===== src/rtl/bcd_alu_seq_if.sv =====
// Handshake and operand/result bundle between the keypad operand registers,
// the BCD arithmetic unit and the display driver.
interface bcd_alu_seq_if #(
    parameter int DIGITS = 2
);
    logic                  i_start;
    logic [1:0]            i_op;
    logic [4*DIGITS-1:0]   i_a;
    logic [4*DIGITS-1:0]   i_b;
    logic                  o_busy;
    logic                  o_done;
    logic [4*DIGITS-1:0]   o_result_lo;
    logic [4*DIGITS-1:0]   o_result_hi;
    logic                  o_neg;
    logic                  o_err;

    modport master (
        output i_start, i_op, i_a, i_b,
        input  o_busy, o_done, o_result_lo, o_result_hi, o_neg, o_err
    );

    modport slave (
        input  i_start, i_op, i_a, i_b,
        output o_busy, o_done, o_result_lo, o_result_hi, o_neg, o_err
    );
endinterface


===== src/rtl/bcd_alu_seq.sv =====
// Sequential packed-BCD add/sub/mult/div unit: operands go to binary, the
// op runs in binary, and the result returns to BCD by double dabble.
module bcd_alu_seq #(
    parameter int DIGITS = 2
) (
    input  logic          clk,
    input  logic          rst,
    bcd_alu_seq_if.slave  bus
);
    localparam int BW = $clog2(10**DIGITS);
    localparam int PW = 2 * BW;
    localparam int CW = $clog2(PW) + 1;
    localparam int NW = 4 * DIGITS;

    typedef enum logic [2:0] {IDLE, LOAD, EXEC, CONV, DONE} stateT;

    stateT            r_state;
    stateT            w_nextState;
    logic             w_accept;
    logic             w_busy;
    logic             w_done;

    logic [1:0]       r_op;
    logic [NW-1:0]    r_a;
    logic [NW-1:0]    r_b;
    logic [BW-1:0]    r_binA;
    logic [BW-1:0]    r_binB;
    logic             r_err;
    logic             r_negInt;
    logic [CW-1:0]    r_cnt;
    logic [PW-1:0]    r_valX;
    logic [PW-1:0]    r_valY;
    logic [2*NW-1:0]  r_bcdX;
    logic [NW-1:0]    r_bcdY;

    logic [NW-1:0]    r_resLo;
    logic [NW-1:0]    r_resHi;
    logic             r_outNeg;
    logic             r_outErr;

    logic [BW:0]      w_divTrial;
    logic             w_divGe;
    logic [BW:0]      w_divRem;
    logic [2*NW-1:0]  w_bcdXNext;
    logic [NW-1:0]    w_bcdYNext;

    function automatic logic [BW-1:0] bcdToBin(input logic [NW-1:0] v);
        int unsigned acc;
        acc = 0;
        for (int i = DIGITS - 1; i >= 0; i--) begin
            acc = acc * 10 + 32'(v[4*i +: 4]);
        end
        return BW'(acc);
    endfunction

    function automatic logic hasNonBcd(input logic [NW-1:0] v);
        logic bad;
        bad = 1'b0;
        for (int i = 0; i < DIGITS; i++) begin
            if (v[4*i +: 4] > 4'd9) bad = 1'b1;
        end
        return bad;
    endfunction

    // One double-dabble step: add 3 to every digit >= 5, then shift a bit in.
    function automatic logic [2*NW-1:0] ddWide(input logic [2*NW-1:0] v, input logic bitIn);
        logic [2*NW-1:0] t;
        t = v;
        for (int i = 0; i < 2 * DIGITS; i++) begin
            if (t[4*i +: 4] >= 4'd5) t[4*i +: 4] = t[4*i +: 4] + 4'd3;
        end
        return (t << 1) | {{(2*NW-1){1'b0}}, bitIn};
    endfunction

    function automatic logic [NW-1:0] ddNarrow(input logic [NW-1:0] v, input logic bitIn);
        logic [NW-1:0] t;
        t = v;
        for (int i = 0; i < DIGITS; i++) begin
            if (t[4*i +: 4] >= 4'd5) t[4*i +: 4] = t[4*i +: 4] + 4'd3;
        end
        return (t << 1) | {{(NW-1){1'b0}}, bitIn};
    endfunction

    always_ff @(posedge clk or posedge rst) begin
        if (rst) r_state <= IDLE;
        else     r_state <= w_nextState;
    end

    always_comb begin
        w_nextState = r_state;
        w_accept    = 1'b0;
        w_busy      = 1'b0;
        w_done      = 1'b0;
        case (r_state)
            IDLE: begin
                if (bus.i_start) begin
                    w_accept    = 1'b1;
                    w_nextState = LOAD;
                end
            end
            LOAD: begin
                w_busy      = 1'b1;
                w_nextState = EXEC;
            end
            EXEC: begin
                w_busy = 1'b1;
                if (r_op != 2'd3 || r_cnt == CW'(BW - 1)) w_nextState = CONV;
            end
            CONV: begin
                w_busy = 1'b1;
                if (r_cnt == CW'(PW - 1)) w_nextState = DONE;
            end
            DONE: begin
                w_done = 1'b1;
                if (bus.i_start) begin
                    w_accept    = 1'b1;
                    w_nextState = LOAD;
                end else begin
                    w_nextState = IDLE;
                end
            end
            default: w_nextState = IDLE;
        endcase
    end

    // Restoring division keeps the quotient in the low BW bits of r_valX and
    // the partial remainder in r_valY, so CONV can shift both straight out.
    assign w_divTrial = {r_valY[BW-1:0], r_valX[BW-1]};
    assign w_divGe    = (w_divTrial >= {1'b0, r_binB});
    assign w_divRem   = w_divGe ? (w_divTrial - {1'b0, r_binB}) : w_divTrial;
    assign w_bcdXNext = ddWide(r_bcdX, r_valX[PW-1]);
    assign w_bcdYNext = ddNarrow(r_bcdY, r_valY[PW-1]);

    always_ff @(posedge clk or posedge rst) begin
        if (rst) begin
            r_op     <= '0;
            r_a      <= '0;
            r_b      <= '0;
            r_binA   <= '0;
            r_binB   <= '0;
            r_err    <= 1'b0;
            r_negInt <= 1'b0;
            r_cnt    <= '0;
            r_valX   <= '0;
            r_valY   <= '0;
            r_bcdX   <= '0;
            r_bcdY   <= '0;
            r_resLo  <= '0;
            r_resHi  <= '0;
            r_outNeg <= 1'b0;
            r_outErr <= 1'b0;
        end else begin
            if (w_accept) begin
                r_op <= bus.i_op;
                r_a  <= bus.i_a;
                r_b  <= bus.i_b;
            end
            case (r_state)
                LOAD: begin
                    r_binA   <= bcdToBin(r_a);
                    r_binB   <= bcdToBin(r_b);
                    r_err    <= hasNonBcd(r_a) | hasNonBcd(r_b) | (r_op == 2'd3 && r_b == '0);
                    r_negInt <= 1'b0;
                    r_cnt    <= '0;
                    r_valX   <= PW'(bcdToBin(r_a));
                    r_valY   <= '0;
                    r_bcdX   <= '0;
                    r_bcdY   <= '0;
                end
                EXEC: begin
                    r_cnt <= (w_nextState != r_state) ? '0 : r_cnt + CW'(1);
                    case (r_op)
                        2'd0: r_valX <= PW'(r_binA) + PW'(r_binB);
                        2'd1: begin
                            if (r_binA >= r_binB) begin
                                r_valX   <= PW'(r_binA - r_binB);
                                r_negInt <= 1'b0;
                            end else begin
                                r_valX   <= PW'(r_binB - r_binA);
                                r_negInt <= 1'b1;
                            end
                        end
                        2'd2: r_valX <= PW'(r_binA) * PW'(r_binB);
                        default: begin
                            r_valX <= PW'({r_valX[BW-2:0], w_divGe});
                            r_valY <= PW'(w_divRem);
                        end
                    endcase
                end
                CONV: begin
                    r_cnt  <= (w_nextState != r_state) ? '0 : r_cnt + CW'(1);
                    r_valX <= r_valX << 1;
                    r_valY <= r_valY << 1;
                    r_bcdX <= w_bcdXNext;
                    r_bcdY <= w_bcdYNext;
                    if (w_nextState == DONE) begin
                        r_outErr <= r_err;
                        if (r_err) begin
                            r_resLo  <= '0;
                            r_resHi  <= '0;
                            r_outNeg <= 1'b0;
                        end else if (r_op == 2'd3) begin
                            r_resLo  <= w_bcdXNext[NW-1:0];
                            r_resHi  <= w_bcdYNext;
                            r_outNeg <= 1'b0;
                        end else begin
                            r_resLo  <= w_bcdXNext[NW-1:0];
                            r_resHi  <= w_bcdXNext[2*NW-1:NW];
                            r_outNeg <= r_negInt;
                        end
                    end
                end
                default: ;
            endcase
        end
    end

    assign bus.o_busy      = w_busy;
    assign bus.o_done      = w_done;
    assign bus.o_result_lo = r_resLo;
    assign bus.o_result_hi = r_resHi;
    assign bus.o_neg       = r_outNeg;
    assign bus.o_err       = r_outErr;
endmodule


===== src/flat_wrapper.sv =====
// flat-port wrapper written by rule: the top's interface ports become plain ports
module bcd_alu_seq_flat 
#(
    parameter int DIGITS = 2
)
  (clk, rst, bus_i_start, bus_i_op, bus_i_a, bus_i_b, bus_o_busy, bus_o_done, bus_o_result_lo, bus_o_result_hi, bus_o_neg, bus_o_err);
  bcd_alu_seq_if #(.DIGITS(DIGITS)) bus_i ();
  input  logic clk;
  input  logic rst;
  input wire logic [$bits(bus_i.i_start)-1:0] bus_i_start;
  input wire logic [$bits(bus_i.i_op)-1:0] bus_i_op;
  input wire logic [$bits(bus_i.i_a)-1:0] bus_i_a;
  input wire logic [$bits(bus_i.i_b)-1:0] bus_i_b;
  output wire logic [$bits(bus_i.o_busy)-1:0] bus_o_busy;
  output wire logic [$bits(bus_i.o_done)-1:0] bus_o_done;
  output wire logic [$bits(bus_i.o_result_lo)-1:0] bus_o_result_lo;
  output wire logic [$bits(bus_i.o_result_hi)-1:0] bus_o_result_hi;
  output wire logic [$bits(bus_i.o_neg)-1:0] bus_o_neg;
  output wire logic [$bits(bus_i.o_err)-1:0] bus_o_err;
  assign bus_i.i_start = bus_i_start;
  assign bus_i.i_op = bus_i_op;
  assign bus_i.i_a = bus_i_a;
  assign bus_i.i_b = bus_i_b;
  assign bus_o_busy = bus_i.o_busy;
  assign bus_o_done = bus_i.o_done;
  assign bus_o_result_lo = bus_i.o_result_lo;
  assign bus_o_result_hi = bus_i.o_result_hi;
  assign bus_o_neg = bus_i.o_neg;
  assign bus_o_err = bus_i.o_err;
  bcd_alu_seq #(.DIGITS(DIGITS)) u_core (.clk(clk), .rst(rst), .bus(bus_i));
endmodule

===== config.mk =====
export PLATFORM = asap7
export DESIGN_NAME = bcd_alu_seq_flat
export DESIGN_NICKNAME = d
export VERILOG_FILES = /design/src/rtl/bcd_alu_seq_if.sv /design/src/rtl/bcd_alu_seq.sv /design/src/flat_wrapper.sv
export SDC_FILE = /design/constraint.sdc
export NUM_CORES = 1
export LEC_CHECK = 0
export BUFFER_PORTS_ARGS = -buffer_cell BUFx3_ASAP7_75t_R
export CORE_MARGIN = 1
export CORE_UTILIZATION = 33
export CORNER = WC
export DETAILED_ROUTE_END_ITERATION = 7
export REMOVE_ABC_BUFFERS = 1
export SKIP_CTS_REPAIR_TIMING = 1
export SLEW_MARGIN = 20
export SYNTH_ARGS = -nofsm -noshare
export SYNTH_HDL_FRONTEND = slang
export SYNTH_SLANG_ARGS = --single-unit

===== constraint.sdc =====
# times in ps, capacitances in fF
create_clock -name clk -period 1210 [get_ports clk]
set_input_delay 121 -clock clk [delete_from_list [all_inputs] [get_ports clk]]
set_output_delay 121 -clock clk [all_outputs]
set_load 2 [all_outputs]

## After elaboration in Yosys (flattened, before gate mapping)

Index checks and enable logic that the tools add are counted.

| cells by class | value |
|---|---|
| $lt $le $gt $ge | 12 |
| reduce and logical (&&, ||, !) cells | 16 |
| $add $sub $neg | 13 |
| div/mod/pow operators | 0 |
| equal/unequal tests | 14 |
| shift-type cells | 0 |
| multipliers | 3 |
| multiplexer cells | 39 |
| bitwise operators | 4 |

Operators with widths:

| cell | count |
|---|---|
| $pmux W14 S3 | 3 |
| $mux W8 | 4 |
| $pmux W16 S2 | 1 |
| $mux W14 | 2 |
| $ge A4 B3 Y1 const B | 6 |
| $add A4 B2 Y4 const B | 4 |
| $gt A4 B4 Y1 const B | 4 |
| $mux W4 | 4 |
| $or A16 B1 Y16 | 1 |
| $pmux W8 S2 | 1 |
| $sub A7 B7 Y8 | 2 |
| $mux W1 | 15 |
| $mux W3 | 5 |
| $pmux W3 S5 | 1 |
| $add A7 B4 Y7 | 2 |
| $mul A7 B7 Y14 | 1 |
| $mul A4 B3 Y6 const B | 2 |
| $pmux W5 S2 | 1 |
| $add A7 B7 Y8 | 1 |
| $ge A8 B7 Y1 | 1 |
| $logic_not A8 Y1 | 1 |
| $or A8 B1 Y8 | 1 |
| $sub A8 B7 Y8 | 1 |
| $ge A7 B7 Y1 | 1 |
| 23 further kinds | 36 |

| storage, ports and cells | value |
|---|---|
| memory bits (read-only) | 0 |
| bits in writable memories | 0 |
| bits in registers | 112 |
| memories | 0 |
| output and inout bits | 20 |
| bits in latches | 0 |
| logic and storage cells | 118 |
| input bits | 21 |

## Logic depth before layout (Yosys ltp)

Gate-level depths: netlist of the first run.

| logic depth | value |
|---|---|
| depth in word-level cells | 7 |
| mapped depth | 18 |
| gate-level depth less buffers | 16 |

## Worst setup path before layout of the first run

No wires, ideal clock.

| timing | value |
|---|---|
| path kind | register -> register |
| start point | reg u_core.r_binB[5] |
| end point | reg u_core.r_valX[10] |
| arrival time | 982.9 ps |
| period minus slack after synthesis | 1022.8 ps |
| path buffers | 2 |
| slack | 187.2 ps |
| library setup time | 40.0 ps |
| data required time | 1170.0 ps |
| cell stages (with the launch flop) | 18 |
| cells stage by stage | DFFASRHQNx1 > BUFx6f > BUFx2 > NOR2x1 > XNOR2x2 > XNOR2x2 > FAx1 > INVx1 > FAx1 > INVx1 > FAx1 > XNOR2x2 > OR3x1 > AND2x2 > OA21x2 > XOR2x2 > OA22x2 > OAI21x1 |

| on the way | value |
|---|---|
| word-level cells in the longest chain between the ends | 4 |
| elaborated cells between the ends (all ways) | 7 |
| those cells by class | add/sub (2); mul (1); order compare (1); mux (3) |

RTL lines:

| what | line | RTL |
|---|---|---|
| start: declaration | bcd_alu_seq.sv:27 | `logic [BW-1:0] r_binB;` |
| start signal: assignment | bcd_alu_seq.sv:161 | `r_binB <= bcdToBin(r_b);` |
| parallel branches: the longest is 2 deep, another holds $mul A7 B7 Y14 | n/a |  |
| $pmux W14 S3 * | bcd_alu_seq.sv:172 | `case (r_op)` |
| $pmux W14 S3 * | bcd_alu_seq.sv:158 | `case (r_state)` |
| end signal: assignment | bcd_alu_seq.sv:173 | `2'd0: r_valX <= PW'(r_binA) + PW'(r_binB);` |
| end signal: assignment | bcd_alu_seq.sv:176 | `r_valX <= PW'(r_binA - r_binB);` |
| end signal: assignment | bcd_alu_seq.sv:179 | `r_valX <= PW'(r_binB - r_binA);` |
| end: declaration | bcd_alu_seq.sv:31 | `logic [PW-1:0] r_valX;` |

Mark *: on every way between the ends.
A chain may end at the register's enable or synchronous reset.

## Worst setup path in the final report of the first run

| timing | value |
|---|---|
| start point | reg u_core.r_binA[1] |
| end point | reg u_core.r_valX[10] |

| on the way | value |
|---|---|
| word-level cells in the longest chain between the ends | 4 |
| elaborated cells between the ends (all ways) | 7 |
| those cells by class | add/sub (2); mul (1); order compare (1); mux (3) |

RTL lines:

| what | line | RTL |
|---|---|---|
| start: declaration | bcd_alu_seq.sv:26 | `logic [BW-1:0] r_binA;` |
| start signal: assignment | bcd_alu_seq.sv:160 | `r_binA <= bcdToBin(r_a);` |
| parallel branches: the longest is 2 deep, another holds $mul A7 B7 Y14 | n/a |  |
| $pmux W14 S3 * | bcd_alu_seq.sv:172 |  |
| $pmux W14 S3 * | bcd_alu_seq.sv:158 |  |

Marked as above.

==> flow_summary_export.csv, run 1 <==
group,metric,value,unit
run_status,status,"completed",
clocking,cts.htree.levels,3,
placed_design,port_buffers,40,
synthesis,synthDistinctLibCells,46,
synthesis,synth_area_per_cell,0.136,um^2
clocking,cts-root-buf,"BUFx4",
route,remaining_drc_errors,0,
sta,min_period,1084,ps
route,drtIter0Drc,248,
sta,whs,29.9,ps
sta,setup_tns,0,ps
global_routing,grt_max_degree,76,
die,num_rows,72,
die,coreArea,382,um^2
critical_path,critical_path_class,"flip-flop to flip-flop",
die,die_w,21.7,um
critical_path,r2r_start,"u_core.r_binA[1]",
sta,finalSetupViolCount,0,
finish,fin_util,36.4,%
synthesis,netlist_instances,942,
synthesis,async_reset_ff_share,100,%
critical_path,startpoint_type,"flip-flop",
sta,max-slew-margin-rel,23.9,%
critical_path,cp_max_fo,16,
critical_path,crit_path_end_kind,"flip-flop",
critical_path,cp_data_required_time,1286,ps
die,die-area,472,um^2
die,initial_utilization,33.6,%
clocking,cts_buffers,9,
placed_design,dp_hpwl,1950,um
global_routing,overflow,0,
clocking,cts_tree,"built",
critical_path,ff2ff_setup_slack,126,ps
clocking,cts.clk_slew.worst_paths,50,ps
global_routing,grt_pass1_vias,7769,
finish,final_nets,1118,
synthesis,syn_area,128,um^2
die,die_y,21.7,um
placed_design,post_dp_cell_area,137,um^2
global_routing,grt_pass1_wl,4110,um
worst_hold_path,hold_path_class,"primary input to asynchronous set/reset pin",
finish,syn_to_final_growth,8.39,%
synthesis,yosysSeqAreaShare,33.0,%
critical_path,rr_worst_depth,15,
global_routing,grt_usage,6.64,%
route,antenna_left,0,
placed_design,place_congestion,0.570,
sta,timing.fmax,923,MHz
route,dr.pass1.iters,4,
sta,skew,9.88,ps
sta,rsz0062_at_grt,"no",
clocking,clk_latency,108,ps
synthesis,ys_warn_count,1,
route,avgRoutedWirePerCell,2.11,um
critical_path,cp.arrival,1160,ps
synthesis,synth_ff_type,"DFFASRHQNx1",
clocking,clock_sinks,112,
job,maxCapViolCount,0,
sta,finalMaxSlewViolations,0,
route,routed_wl,2550,um
route,viasPerCell,7.17,
finish,postLayoutCellArea,139,um^2
sta,finalHoldViolCount,0,
sta,period_share,89.6,%
clocking,clock_path_buffers,2,
die,ios,41,
finish,drive_gt1_share,30.5,%
sta,worst_pin_slew,243,ps
finish,n_antenna_cell,0,
route,dr_total_vias,8659,
critical_path,r2r-end,"u_core.r_valX[10]",
synthesis,ys_ff_latch,112,
[per-stage QoR]
step / setup WS (ps) / instances
2_1_floorplan: 154 / 991
3_3_place_gp: 141 / 1192
3_5_place_dp: 135 / 1192
4_1_cts: 130 / 1208
5_1_grt: 94.5 / 1208
6_report: 126 / 1208
[worst max-delay path by stage]
stage                             end              from  cells past startpoint  slack (ps)
global placement    u_core.r_valX[10]  u_core.r_binA[1]                     15         141
global route        u_core.r_valX[10]  u_core.r_binA[1]                     15          94
finish              u_core.r_valX[10]  u_core.r_binA[1]                     15         126
floorplan           u_core.r_valX[10]  u_core.r_binB[5]                     15         154
detailed placement  u_core.r_valX[10]  u_core.r_binA[1]                     15         135
CTS                 u_core.r_valX[10]  u_core.r_binA[1]                     15         130
[flip-flops by register name, indices dropped and copies added (netlist names)]
name,count
u_core.r_binB,7
u_core.r_a,8
u_core.r_valX,14
u_core.r_b,8
u_core.bus.o_result_hi,8
u_core.r_op,2
u_core.r_valY,14
u_core.bus.o_err,1
u_core.bus.o_result_lo,8
u_core.r_negInt,1
u_core.r_binA,7
u_core.r_state,3
u_core.r_bcdY,8
u_core.bus.o_neg,1
u_core.r_err,1
u_core.r_bcdX,16
u_core.r_cnt,5
[worst max-delay path, stage by stage, from the launching register on]
cell and delay [ps]:
DFFASRHQNx1 188, NOR2x1 80, XNOR2x2 57, XNOR2x2 57, FAx1 55, INVx1 30
FAx1 90, INVx1 30, FAx1 154, XNOR2x2 94, OR3x1 47, AND2x2 33
OA21x2 37, XOR2x2 40, OA22x2 42, OAI21x1 14
[layer usage]
layer / global-route usage [%] / up-vias / wire length [um]
M7: 0 / - / 0
M6: 0 / 0 / 0
M5: 1.09 / 0 / 33
M4: 1.58 / 31 / 161
M3: 13.4 / 360 / 1300
M2: 16.2 / 5052 / 1060
M1: - / 3216 / -
[cell usage after synthesis, types with 17 or more instances]
| library cell | count | area [um^2] |
|---|---|---|
| INVx1 | 105 | 4.59 |
| AND2x2 | 37 | 3.24 |
| OR3x1 | 33 | 2.89 |
| FAx1 | 38 | 7.76 |
| NAND2x1 | 64 | 5.60 |
| AOI21x1 | 19 | 2.22 |
| OA21x2 | 55 | 5.61 |
| MAJx2 | 17 | 2.23 |
| OAI22x1 | 38 | 5.54 |
| NOR2x1 | 48 | 4.20 |
| DFFASRHQNx1 | 112 | 42.5 |
| AO21x1 | 72 | 6.30 |
| BUFx2 | 54 | 3.94 |
| OAI21x1 | 18 | 2.10 |
| XNOR2x2 | 45 | 7.22 |
| AND3x1 | 23 | 2.01 |
| OR2x2 | 40 | 3.50 |
| OA211x2 | 20 | 2.33 |
[layout by cell type (no fill, tap or decap), drive strengths merged, types with 40 or more instances in the layout]
| cell type | synthesis | final |
|---|---|---|
| INV | 112 | 118 |
| DFFASRHQN | 112 | 112 |
| TIEHI | 1 | 112 |
| AO21 | 72 | 72 |
| BUF | 62 | 66 |
| NAND2 | 64 | 64 |
| OA21 | 55 | 55 |
| XNOR2 | 49 | 49 |
| NOR2 | 48 | 48 |
| OR2 | 40 | 40 |
[cell type report]
type / instances / area [um^2]
fill: 1832 / 243
multi-input combinational: 655 / 75.7
clock buffer: 9 / 0.919
inverter: 112 / 5.13
sequential: 112 / 42.5
tie: 112 / 4.90
timing repair buffer: 57 / 4.81
clock inverter: 7 / 1.08
tap: 144 / 4.20
[logic make-up after synthesis]
logic type	share of synthesized area (%)
buffers and inverters	7.96
AO/OA/AOI/OAI	24.6
AND/OR/NAND/NOR	18.4
adder cells (fa/ha/maj)	7.77
flip-flops	33.0
XOR/XNOR	8.16
other	0.0340
Power of run 1 is left out: the tool's default activity adds up to more than one toggle a clock period on the data nets, which glitch-free logic cannot reach.
==> run 2: changes to the inputs <==
clock period = 910 ps   (was 1210 ps; I/O delays follow)
==> run 2 against run 1 <==
  * First-iteration DRC count rose by 17%
  * Die area did not move
  * Maximum frequency rose by 23%
  * Global-route usage rose by 0.20 points
  * Hold slack got worse by 18 ps
  * Non-clock buffer count rose by 59
  * Count of clock-buffer cells in the layout rose by 3
  * Routed wire length rose by 3.5%
  * Final area rose by 3.6%
  * Critical path depth rose by 2
  * Setup slack got worse by 100 ps
  * Critical endpoint is now u_core.r_valX[9]
  * Sequential share of layout area fell by 1.1 points
==> flow_summary_export.csv, run 2 (synthesized netlist as in run 1, its figures left out) <==
group,metric,value,unit
run_status,status,"completed",
job,maxCapViolCount,0,
sta,rsz0062_at_grt,"yes",
route,drtIter0Drc,291,
global_routing,grt_pass1_wl,4270,um
route,avgRoutedWirePerCell,2.08,um
finish,top_regs,"u_core.r_bcdX x16, u_core.r_valX x14, u_core.r_valY x14",
route,routed_wl,2640,um
global_routing,grt_pass1_vias,8118,
die,num_rows,72,
die,die-area,472,um^2
sta,finalSetupViolCount,0,
critical_path,cp_slowest_cell,"DFFASRHQNx1",
critical_path,cp_max_fo,4,
critical_path,cp_data_required_time,985,ps
route,viasPerCell,7.09,
critical_path,startpoint_type,"flip-flop",
sta,skew,10.1,ps
die,ios,41,
finish,final_nets,1177,
clocking,clock_path_buffers,2,
critical_path,crit_top_cell,"XNOR2x2",
route,remaining_drc_errors,0,
placed_design,dp_hpwl,2020,um
critical_path,cp.arrival,959,ps
critical_path,crit_path_end_kind,"flip-flop",
sta,timing.fmax,1130,MHz
sta,finalMaxSlewViolations,0,
placed_design,port_buffers,40,
critical_path,path_buf_inv,3,
critical_path,max_stage_delay,128,ps
clocking,cts_tree,"built",
sta,finalHoldViolCount,0,
clocking,clk_latency,105,ps
finish,n_antenna_cell,0,
finish,drive_gt1_share,34.3,%
finish,largest_reg_flops,16,
clocking,cts_buffers,9,
finish,n_fill_cell,1871,
clocking,cts-root-buf,"BUFx4",
critical_path,crit_family,"XOR/XNOR gates",
die,coreArea,382,um^2
die,die_y,21.7,um
worst_hold_path,hold_path_class,"primary input to flip-flop",
critical_path,critical_path_class,"flip-flop to flip-flop",
sta,min_period,884,ps
sta,period_share,97.1,%
sta,worst_pin_slew,214,ps
route,dr_total_vias,8984,
global_routing,overflow,0,
critical_path,path_cells,"BUFx3 -> NOR2x1 -> XNOR2x2 -> XNOR2x2 -> XOR2x2 -> FAx1 -> INVx1 -> FAx1 -> BUFx3 -> OR2x2 -> MAJx2 -> NOR2x1 -> AO21x1 -> AO21x1 -> XNOR2x2 -> OA222x2 -> AOI21x1",
sta,max-slew-margin-rel,33.0,%
route,dr.pass1.iters,4,
finish,layout_common_cells,"DFFASRHQNx1, TIEHIx1, INVx1",
die,die_w,21.7,um
die,initial_utilization,33.6,%
global_routing,grt_usage,6.84,%
clocking,cts.htree.levels,3,
global_routing,grt_max_degree,59,
clocking,cts.clk_slew.worst_paths,48,ps
clocking,clock_sinks,112,
route,antenna_left,0,
placed_design,place_congestion,0.576,
sta,whs,11.9,ps
finish,regMostFlops,"u_core.r_bcdX",
finish,syn_to_final_growth,12.3,%
-- run 2: changes by cell type in the layout (fill, tap and decap cells not counted) --
cell    change
BUFx2      +42
NOR2x2      +1
INVx4       -1
BUFx4f      +1
BUFx5       +1
BUFx10      +1
NOR2x1      -1
INVx5       +1
INVx8       -3
BUFx3      +11
BUFx6f      +6
-- run 2: layer usage --
layer / vias to the layer above / routed length [um] / track usage (%)
M1: 3336 / - / -
M2: 5229 / 1050 / 16.2
M3: 385 / 1370 / 14.4
M4: 34 / 177 / 1.60
M5: 0 / 35 / 0.956
M6: 0 / 0 / 0
M7: - / 0 / 0
-- run 2: per-stage QoR --
stage	setup slack [ps]	std cells	util [%]	cell area [um^2]	setup TNS, ps
6_report	26.5	1267	37.7	144	0
5_1_grt	-4.39	1267	37.7	144	-9.06
4_1_cts	-21.7	1251	37.3	143	-81.7
3_5_place_dp	-15.6	1235	36.8	141	-55.1
3_3_place_gp	-9.21	1235	36.8	141	-18.4
2_1_floorplan	-146	991	-	128	-847
-- run 2: cell type report --
cell class                 count  area (um^2)  area share, %
multi-input combinational    655         75.8           52.6
clock inverter                 4        0.656          0.455
inverter                     112         5.13           3.56
sequential                   112         42.5           29.4
tap                          144         4.20           2.91
clock buffer                  12         1.27          0.880
tie                          112         4.90           3.40
timing repair buffer         116         9.80           6.79
-- run 2: final timing paths --
path | start | endpoint | slack [ps] | depth (start not counted)
setup / recovery | u_core.r_binB[2] | u_core.r_valX[9] | 26 | 17
hold / removal | bus_i_b[4] | u_core.r_b[4] | 12 | 2
setup reg to reg | u_core.r_binB[2] | u_core.r_valX[9] | 26 | 17
hold reg to reg | u_core.r_valY[12] | u_core.r_valY[13] | 81 | 1
max in group asynchronous | rst | u_core.r_bcdX[12] | 687 | 3
min in group asynchronous | rst | u_core.r_a[4] | 21 | 2
Power of run 2 is left out for the same reason.
